==> config.mk <==
export PLATFORM = asap7
export DESIGN_NAME = beta_decode
export DESIGN_NICKNAME = d
export VERILOG_FILES = /design/src/rtl/beta_decode.sv
export SDC_FILE = /design/constraint.sdc
export NUM_CORES = 2
export LEC_CHECK = 0
export ABC_AREA = 1
export BUFFER_PORTS_ARGS = -buffer_cell BUFx4_ASAP7_75t_R
export CAP_MARGIN = 25
export CORE_ASPECT_RATIO = 0.75
export CORE_MARGIN = 2.5
export CORE_UTILIZATION = 50
export CORNER = WC
export CTS_CLUSTER_DIAMETER = 40
export CTS_CLUSTER_SIZE = 14
export DETAILED_ROUTE_END_ITERATION = 10
export PLACE_DENSITY_LB_ADDON = 0.2
export RECOVER_POWER = 25
export SLEW_MARGIN = 20
export SYNTH_ARGS = -nofsm -noshare
export SYNTH_HDL_FRONTEND = slang
export SYNTH_SLANG_ARGS = --single-unit
==> constraint.sdc <==
# times in ps, capacitances in fF
create_clock -name clk -period 570 [get_ports clk]
set_input_delay 57 -clock clk [delete_from_list [all_inputs] [get_ports clk]]
set_output_delay 57 -clock clk [all_outputs]
set_load 0.5 [all_outputs]
==> src/rtl/beta_decode.sv <==
// Beta decode/operand-fetch stage: owns the register file (with writeback forwarding),
// tracks in-flight destinations to stall RAW/WAW hazards, and registers the ALU-side bundle.
module beta_decode #(
    parameter int NREG = 32
) (
    input  logic        clk,
    input  logic        rst_n,
    input  logic        in_valid,
    output logic        in_ready,
    input  logic [31:0] in_instr,
    input  logic [31:0] in_pc4,
    input  logic        flush,
    input  logic        wb_en,
    input  logic [4:0]  wb_addr,
    input  logic [31:0] wb_data,
    output logic        out_valid,
    input  logic        out_ready,
    output logic [5:0]  alu_fn,
    output logic [31:0] alu_a,
    output logic [31:0] alu_b,
    output logic [4:0]  rc,
    output logic        we,
    output logic        mem_rd,
    output logic        mem_wr,
    output logic [31:0] st_data,
    output logic [1:0]  br,
    output logic [31:0] br_ra,
    output logic [31:0] br_target,
    output logic        illegal
);

    localparam logic [5:0] FN_ADD = 6'h10;
    localparam logic [5:0] OP_LD  = 6'h18;
    localparam logic [5:0] OP_ST  = 6'h19;
    localparam logic [5:0] OP_JMP = 6'h1B;
    localparam logic [5:0] OP_BEQ = 6'h1C;
    localparam logic [5:0] OP_BNE = 6'h1D;

    typedef struct packed {
        logic [5:0]  fn;
        logic [31:0] a;
        logic [31:0] b;
        logic [4:0]  rc;
        logic        we;
        logic        mem_rd;
        logic        mem_wr;
        logic [31:0] st_data;
        logic [1:0]  br;
        logic [31:0] br_ra;
        logic [31:0] br_target;
        logic        illegal;
    } out_t;

    logic [31:0] regs_q [NREG];
    logic [31:0] pending_q, pending_d;
    logic        out_valid_q, out_valid_d;
    out_t        out_q, out_d, dec;

    logic [5:0]  f_op;
    logic [4:0]  f_rc, f_ra, f_rb;
    logic [31:0] lit;
    logic [31:0] ra_val, rb_val, rc_val;
    logic [5:0]  op_fn;
    logic        op_fn_ok, is_op, is_opc;
    logic        use_ra, use_rb, use_rc;
    logic [31:0] wb_clr, pend_eff;
    logic        busy, accept;

    assign f_op = in_instr[31:26];
    assign f_rc = in_instr[25:21];
    assign f_ra = in_instr[20:16];
    assign f_rb = in_instr[15:11];
    assign lit  = {{16{in_instr[15]}}, in_instr[15:0]};

    // A same-cycle writeback is visible to the read that happens in that cycle.
    assign ra_val = (f_ra == 5'd31) ? 32'h0 : (wb_en && wb_addr == f_ra) ? wb_data : regs_q[f_ra];
    assign rb_val = (f_rb == 5'd31) ? 32'h0 : (wb_en && wb_addr == f_rb) ? wb_data : regs_q[f_rb];
    assign rc_val = (f_rc == 5'd31) ? 32'h0 : (wb_en && wb_addr == f_rc) ? wb_data : regs_q[f_rc];

    always_comb begin
        op_fn    = FN_ADD;
        op_fn_ok = 1'b1;
        case (f_op[3:0])
            4'h0:    op_fn = 6'h10;
            4'h1:    op_fn = 6'h11;
            4'h4:    op_fn = 6'h03;
            4'h5:    op_fn = 6'h05;
            4'h6:    op_fn = 6'h07;
            4'h8:    op_fn = 6'h28;
            4'h9:    op_fn = 6'h2E;
            4'hA:    op_fn = 6'h26;
            4'hB:    op_fn = 6'h29;
            4'hC:    op_fn = 6'h30;
            4'hD:    op_fn = 6'h31;
            4'hE:    op_fn = 6'h33;
            default: op_fn_ok = 1'b0;
        endcase
    end

    assign is_op  = (f_op[5:4] == 2'b10) && op_fn_ok;
    assign is_opc = (f_op[5:4] == 2'b11) && op_fn_ok;

    always_comb begin
        dec    = '0;
        dec.fn = FN_ADD;
        dec.rc = f_rc;
        use_ra = 1'b0;
        use_rb = 1'b0;
        use_rc = 1'b0;
        if (is_op || is_opc) begin
            dec.fn = op_fn;
            dec.a  = ra_val;
            dec.b  = is_op ? rb_val : lit;
            dec.we = 1'b1;
            use_ra = 1'b1;
            use_rb = is_op;
        end else begin
            case (f_op)
                OP_LD: begin
                    dec.a      = ra_val;
                    dec.b      = lit;
                    dec.mem_rd = 1'b1;
                    dec.we     = 1'b1;
                    use_ra     = 1'b1;
                end
                OP_ST: begin
                    dec.a       = ra_val;
                    dec.b       = lit;
                    dec.mem_wr  = 1'b1;
                    dec.st_data = rc_val;
                    use_ra      = 1'b1;
                    use_rc      = 1'b1;
                end
                OP_JMP, OP_BEQ, OP_BNE: begin
                    // The ALU computes the link value pc4 + 0 for writeback.
                    dec.a     = in_pc4;
                    dec.we    = 1'b1;
                    dec.br_ra = ra_val;
                    use_ra    = 1'b1;
                    if (f_op == OP_JMP) begin
                        dec.br        = 2'b01;
                        dec.br_target = ra_val & ~32'h3;
                    end else begin
                        dec.br        = (f_op == OP_BEQ) ? 2'b10 : 2'b11;
                        dec.br_target = in_pc4 + (lit << 2);
                    end
                end
                default: dec.illegal = 1'b1;
            endcase
        end
        if (f_rc == 5'd31) begin
            dec.we = 1'b0;
        end
    end

    assign wb_clr   = wb_en ? (32'h1 << wb_addr) : 32'h0;
    assign pend_eff = pending_q & ~wb_clr;
    assign busy     = (use_ra & pend_eff[f_ra]) | (use_rb & pend_eff[f_rb]) |
                      ((use_rc | dec.we) & pend_eff[f_rc]);
    assign in_ready = (!out_valid_q || out_ready) && !flush && !(in_valid && busy);
    assign accept   = in_valid && in_ready;

    always_comb begin
        pending_d = pending_q & ~wb_clr;
        if (flush && out_valid_q && out_q.we) begin
            pending_d[out_q.rc] = 1'b0;
        end
        if (accept && dec.we) begin
            pending_d[f_rc] = 1'b1;
        end
        pending_d[31] = 1'b0;

        out_d       = accept ? dec : out_q;
        out_valid_d = out_valid_q;
        if (accept) begin
            out_valid_d = 1'b1;
        end else if (flush || (out_valid_q && out_ready)) begin
            out_valid_d = 1'b0;
        end
    end

    always_ff @(posedge clk or negedge rst_n) begin
        if (!rst_n) begin
            pending_q   <= '0;
            out_valid_q <= 1'b0;
            out_q       <= '0;
        end else begin
            pending_q   <= pending_d;
            out_valid_q <= out_valid_d;
            out_q       <= out_d;
        end
    end

    // Register contents are deliberately left unreset.
    always_ff @(posedge clk) begin
        if (wb_en && wb_addr != 5'd31) begin
            regs_q[wb_addr] <= wb_data;
        end
    end

    assign out_valid = out_valid_q;
    assign alu_fn    = out_q.fn;
    assign alu_a     = out_q.a;
    assign alu_b     = out_q.b;
    assign rc        = out_q.rc;
    assign we        = out_q.we;
    assign mem_rd    = out_q.mem_rd;
    assign mem_wr    = out_q.mem_wr;
    assign st_data   = out_q.st_data;
    assign br        = out_q.br;
    assign br_ra     = out_q.br_ra;
    assign br_target = out_q.br_target;
    assign illegal   = out_q.illegal;

endmodule

======== Word-level counts from Yosys, hierarchy flattened ========
Memory sizes are Yosys's and may differ from the RTL's.
Index checks and enable logic that the tools add are counted.
operators by class
  add/sub/neg operators ................... 1
  magnitude comparators ................... 6
  equality and inequality tests ........... 25
  shift operators ......................... 1
  muxes and demuxes ....................... 46
  bitwise gates (word level) .............. 11
  reductions and logical operators ........ 29
operators by type and width
  operator                count
  $mux W32                10
  $mux W101               1
  $mux W66                1
  $pmux W6 S11            1
  $mux W64                1
  $pmux W32 S2            1
  $mux W31                2
  $mux W33                1
  $add A32 B32 Y32        1
  $and A31 B32 Y32        1
  $not A32 Y32            1
  $shl A1 B5 Y32 const A  1
  $and A31 B31 Y31        1
  $not A31 Y31            1
  $or A31 B31 Y31         1
  $eq A6 B5 Y1 const B    5
  $eq A4 B4 Y1 const B    7
  $lt A5 B6 Y1 const B    4
  $mux W1                 21
  $logic_and A1 B1 Y1     16
  $bmux W1 S5             3
  $eq A5 B5 Y1            3
  $eq A5 B5 Y1 const B    3
  $eq A4 B3 Y1 const B    3
  18 further kinds        29
word-level totals
  bits in registers ....................... 209
  bits in writable memories ............... 1024
  input port bits ......................... 107
  output and inout port bits .............. 179
  word-level logic and storage cells ...... 134
  memories ................................ 1
memories
  name    depth  bits a word  rd ports  clocked after memory_dff  write ports  RTL line  RTL
  regs_q  32     32           3         0                         1            54        logic [31:0] regs_q [NREG];

======== Longest topological paths before layout ========
  depth in word-level cells ............... 16
  depth in mapped cells ................... 17

======== Worst setup path before layout ========
Ideal clock, no wire load.
  path type ............................... input to output
  start point ............................. input port in_instr[30]
  end point ............................... output port in_ready
  data arrival time ....................... 554.6 ps
  path slack .............................. -41.6 ps
  stages .................................. 15
  buffers on the path ..................... 3
  cell sequence ........................... BUFx3 INVx1 NOR2x1 AND3x1 BUFx3 NOR2x1 INVx2 OR3x1 OAI21x1 NAND2x1 OAI21x1 NAND3x1 INVx1 BUFx2 OA21x2
on the way
  longest elaborated chain between the ends .. 11
RTL lines
  what                                                             RTL line  RTL
  start, declared                                                  10        input logic [31:0] in_instr,
  $eq A6 B5 Y1, or another cell as far along                       118       case (f_op)
  $reduce_or A4 Y1 (no source line), or another cell as far along  n/a
  $mux W1 or $logic_or A1 B1 Y1 (tied branches)                    118, 110
  $mux W1                                                          110       if (is_op || is_opc) begin
  $mux W1                                                          151       if (f_rc == 5'd31) begin
  $or A1 B1 Y1                                                     159       ((use_rc | dec.we) & pend_eff[f_rc]);
  $and A1 B1 Y1                                                    159
  $or A1 B1 Y1 *                                                   158       assign busy = (use_ra & pend_eff[f_ra]) | (use_rb & pend_eff[f_rb]) |
  $logic_and A1 B1 Y1 *                                            160       assign in_ready = (!out_valid_q || out_ready) && !flush && !(in_valid && busy);
  $logic_not A1 Y1 *                                               160
  $logic_and A1 B1 Y1 *                                            160
  end, declared                                                    9         output logic in_ready,
Every way passes the cells marked *; elsewhere a longest branch is shown, timed or not.

======== Final worst setup path ========
  start point ............................. register pending_q[11]
  end point ............................... output port in_ready
on the way
  longest elaborated chain between the ends .. 9
RTL lines
  what                           RTL line  RTL
  start, declared                55        logic [31:0] pending_q, pending_d;
  start signal, assigned         188       pending_q <= pending_d;
  $and A31 B32 Y32 *             n/a
  $bmux W1 S5                    158
  $mux W1 (implied by the code)  158
  $and A1 B1 Y1                  158
  $or A1 B1 Y1                   158
  $or A1 B1 Y1 *                 158
  $logic_and A1 B1 Y1 *          160
  $logic_not A1 Y1 *             160
  $logic_and A1 B1 Y1 *          160
Every way passes the cells marked *; elsewhere a longest branch is shown, timed or not. The select of a mux whose other input is x is not followed.

==> run_summary.xml <==
<?xml version="1.0" encoding="UTF-8"?>
<metrics>
  <group name="cts">
    <metric name="clock_tree_from_tritoncts" unit="">built</metric>
    <metric name="max-clock-path-buffers" unit="">3</metric>
    <metric name="reg_clk_slew_reported_paths" unit="ps">22</metric>
    <metric name="tritoncts.num_buffers" unit="">95</metric>
    <metric name="clk_latency" unit="ps">149</metric>
    <metric name="cts.root.buffer_cell" unit="">BUFx16f_ASAP7_75t_R</metric>
    <metric name="h_tree_levels" unit="">3</metric>
    <metric name="clock_sinks" unit="">1201</metric>
  </group>
  <group name="power">
    <metric name="pwr-share-seq" unit="%">38.3</metric>
    <metric name="comb_power_share" unit="%">32.1</metric>
    <metric name="power.density_cell_area" unit="nW/um2">5390</metric>
    <metric name="power.clock.fraction" unit="%">29.6</metric>
    <metric name="power_switching_share" unit="%">30.7</metric>
    <metric name="net-switching-power" unit="mW">2.23</metric>
    <metric name="total_leakage_power" unit="nW">16600</metric>
    <metric name="cellInternalPower" unit="mW">5.00</metric>
    <metric name="peak_ir_drop_on_the_vdd_network" unit="uV">3850</metric>
  </group>
  <group name="layout">
    <metric name="fill_cells" unit="">12000</metric>
    <metric name="design_area" unit="um2">1340</metric>
    <metric name="syn_to_final_growth" unit="%">13.4</metric>
    <metric name="finish.net_count" unit="">11000</metric>
    <metric name="antenna_cells_inserted" unit="">0</metric>
    <metric name="drive_gt1_share" unit="%">28.6</metric>
  </group>
  <group name="critical_path">
    <metric name="critical_path_buf_inv_count" unit="">2</metric>
    <metric name="criticalPathCategory" unit="">flop to primary output</metric>
    <metric name="critical_path.slowest_cell" unit="">DFFASRHQNx1_ASAP7_75t_R</metric>
    <metric name="worst_path_most_repeated_cell" unit="">AOI21x1_ASAP7_75t_R</metric>
    <metric name="critPathCaptureType" unit="">primary output</metric>
    <metric name="delay_of_the_slowest_cell_on_the_worst_path" unit="ps">110</metric>
    <metric name="timing.critical_path.required" unit="ps">513</metric>
    <metric name="crit_start_category" unit="">flop</metric>
    <metric name="path_delay_family" unit="">simple AND/OR/NAND/NOR gates</metric>
    <metric name="path_cells" unit="">AOI21x1, AND2x2, NOR2x1, AOI21x1, AOI21x1, NAND2x1, NAND2x1, NAND3x1, INVx2, OA21x2, BUFx6f</metric>
    <metric name="timing.critical_path.fanout_max" unit="">3</metric>
    <metric name="timing.critical_path.arrival" unit="ps">578</metric>
  </group>
  <group name="min_path">
    <metric name="holdCritPathClass" unit="">input pin to flop</metric>
  </group>
  <group name="floorplan">
    <metric name="num_rows" unit="">155</metric>
    <metric name="effective_utilization_at_floorplan" unit="%">50.4</metric>
    <metric name="die_w" unit="um">61.2</metric>
    <metric name="fp.coreArea" unit="um2">2350</metric>
    <metric name="die_area" unit="um2">2890</metric>
    <metric name="io_pins" unit="">286</metric>
    <metric name="die_y" unit="um">47.2</metric>
  </group>
  <group name="detailed_routing">
    <metric name="avgViaCountPerCell" unit="">9.29</metric>
    <metric name="avgRoutedWirePerCell" unit="um">3.96</metric>
    <metric name="final_ant_viol_nets" unit="">0</metric>
    <metric name="drc" unit="">0</metric>
    <metric name="finalWirelength" unit="um">45300</metric>
    <metric name="detailedRoute.firstPassIterationCount" unit="">6</metric>
    <metric name="drt-initial-drc-count" unit="">3080</metric>
    <metric name="detailroute.via_count" unit="">106000</metric>
  </group>
  <group name="global_route">
    <metric name="grt_remaining_overflow" unit="">0</metric>
    <metric name="grt_util_overall" unit="%">17.8</metric>
    <metric name="grt_max_degree" unit="">70</metric>
    <metric name="grt_pass1_vias" unit="">87400</metric>
    <metric name="grt_first_pass_wirelength" unit="um">61000</metric>
  </group>
  <group name="placed_design">
    <metric name="place_congestion" unit="">0.659</metric>
    <metric name="placement.cell_area" unit="um2">1260</metric>
    <metric name="detailedPlacementHpwl" unit="um">30900</metric>
    <metric name="io_buffers" unit="">285</metric>
    <metric name="dp_worst_setup_slack" unit="ps">-109</metric>
  </group>
  <group name="yosys">
    <metric name="ys_dominant_reg_cell" unit="">DFFHQNx1_ASAP7_75t_R</metric>
    <metric name="netlist_instances" unit="">10100</metric>
    <metric name="netlist_area" unit="um2">1190</metric>
    <metric name="synth_async_sr_flop_share" unit="%">17.4</metric>
    <metric name="syn_avg_cell_area" unit="um2">0.117</metric>
    <metric name="synth_seq_cells" unit="">1201</metric>
    <metric name="yosys.cell_types.count" unit="">45</metric>
    <metric name="seq_area_frac_synth" unit="%">31.1</metric>
    <metric name="synth-warning-count" unit="">2</metric>
  </group>
  <group name="sta">
    <metric name="timing_max_transition_violations_final" unit="">142</metric>
    <metric name="grt_setup_unrepaired" unit="">yes</metric>
    <metric name="setup_viol" unit="">210</metric>
    <metric name="min_period_over_period" unit="%">111</metric>
    <metric name="timing_hold_violations_final" unit="">0</metric>
    <metric name="maxSlewHeadroom" unit="%">-27.3</metric>
    <metric name="setup_ws" unit="ps">-64.7</metric>
    <metric name="minimum_clock_period" unit="ps">635</metric>
    <metric name="timing_worst_slew_pin_value" unit="ps">407</metric>
    <metric name="finClkSkew" unit="ps">16.6</metric>
    <metric name="clock.fmax" unit="MHz">1580</metric>
    <metric name="fin_hold_ws" unit="ps">15.9</metric>
  </group>
  <group name="outcome">
    <metric name="failed_checks" unit="">slew limit, setup timing</metric>
    <metric name="outcome" unit="">complete, but fails checks</metric>
  </group>
  <group name="run">
    <metric name="drv_cap" unit="">0</metric>
  </group>
</metrics>
## worst min-delay path: cells and delay by family
| family | cells | cell delay, ps |
|---|---|---|
| buffers and inverters | 2 | 82 |
| AOI/OAI and AO/OA | 1 | 41 |
## layout by cell type (no fill, tap or decap), drive strengths merged, types with 9 or more instances in the layout
cell type  instances
OA21            1185
DFFASRHQN        209
AOI21            176
NOR2            1223
BUF             1547
NAND2            513
AND2              93
AND4              30
OAI22             23
OR3              138
AO221            328
AOI22             34
AOI211            13
AOI221            46
OA211             76
OAI21            681
AO21            1406
AO31              22
DFFHQN           992
AO22             474
NAND3             18
TIEHI            209
AND3              89
INV             1360
NOR3               9
XNOR2             15
XOR2              40
## sequential cells by signal, summed over array words and instances (netlist names), 2 cells and up
register   cells
pending_q     31
rc             5
regs_q       992
st_data       32
br_ra         32
br             2
alu_b         32
alu_fn         6
alu_a         32
br_target     32
## cells by family (layout without fill, tap and decap cells)
family / after synthesis / in the layout / synth area share, %
buf+inv: 2291 / 2909 / 10.9
other cells: 1 / 209 / 0.00369
simple gates: 2126 / 2126 / 16.0
compound gates: 4472 / 4472 / 41.2
fa+ha+maj: 2 / 2 / 0.0283
flops: 1201 / 1201 / 31.1
xor+xnor: 55 / 55 / 0.744
## layout make-up
cell class | instances | area (um2) | area share, %
repair buffers | 1420 | 154 | 11.4
inverters | 1359 | 60.5 | 4.50
clock buffers | 127 | 44.3 | 3.29
flip-flops and latches | 1201 | 368 | 27.4
clock inverters | 3 | 0.962 | 0.0716
multi-input cells | 6655 | 694 | 51.6
well taps | 467 | 13.6 | 1.01
tie cells | 209 | 9.14 | 0.680
## metrics by stage
stage	TNS (ps)	util [%]	std cells	total power, mW
after floorplan	-253	-	10400	4.55
after global placement	-20132	53.8	11100	4.99
after detailed placement	-21386	53.8	11100	5.01
after CTS	-3648	56.4	11400	7.14
after global routing	-10750	57.2	11400	7.39
final	-8526	57.2	11400	7.24
## synthesized netlist by cell type (all sizes together), types with 76 or more instances
library cell	n	area share (%)
AO221	328	4.0
AOI21	176	1.7
OA211	76	0.75
AND2	93	0.69
AO22	474	5.2
AO21	1406	10
NAND2	513	3.8
DFFASRHQN	209	6.7
AND3	89	0.66
OA21	1185	10
NOR2	1223	9.0
DFFHQN	992	24
OR3	138	1.0
OAI21	681	6.7
BUF	932	5.9
INV	1359	5.0
## power groups by stage
stage	sequential (mW)	clock [mW]	combinational, mW
after floorplan	2.79	0	1.76
after global placement	2.82	0	2.18
after detailed placement	2.82	0	2.20
after CTS	2.77	2.13	2.24
after global routing	2.79	2.19	2.40
final	2.77	2.14	2.33
## layer usage
metal  share of wire (%)  vias to the layer above  global-route usage, %  wire [um]
M4                    21                     1563                   10.4       9710
M3                    44                    12100                   33.7      19900
M7                 0.026                        -                 0.0211         12
M5                   4.7                       93                   4.86       2120
M1                     -                    35800                      -          -
M2                    30                    56700                   38.3      13400
M6                  0.26                       11                  0.223        120
## final timing paths
check                           slack, ps  depth (start not counted)             end     startpoint
worst max register to register        -64                         16   br_target[13]  pending_q[11]
max in group asynchronous             322                          5        br_ra[2]          rst_n
worst max-delay path                  -65                         11        in_ready  pending_q[11]
worst min-delay path                   16                          3  regs_q[25][29]    wb_data[29]
min in group asynchronous              63                          5        alu_a[4]          rst_n
worst min register to register         82                          1           br[1]          br[1]
## timing repair
| item | in CTS | in global routing |
|---|---|---|
| cloned | 17 | 21 |
| hold buffers | 113 | 0 |
| setup buffers | 15 | 30 |
| pin swaps | 11 | 19 |
| hold endpoints to repair | 711 | 0 |
| setup endpoints to repair | 184 | 210 |
Note: power is estimated with default switching activity, not from simulation.
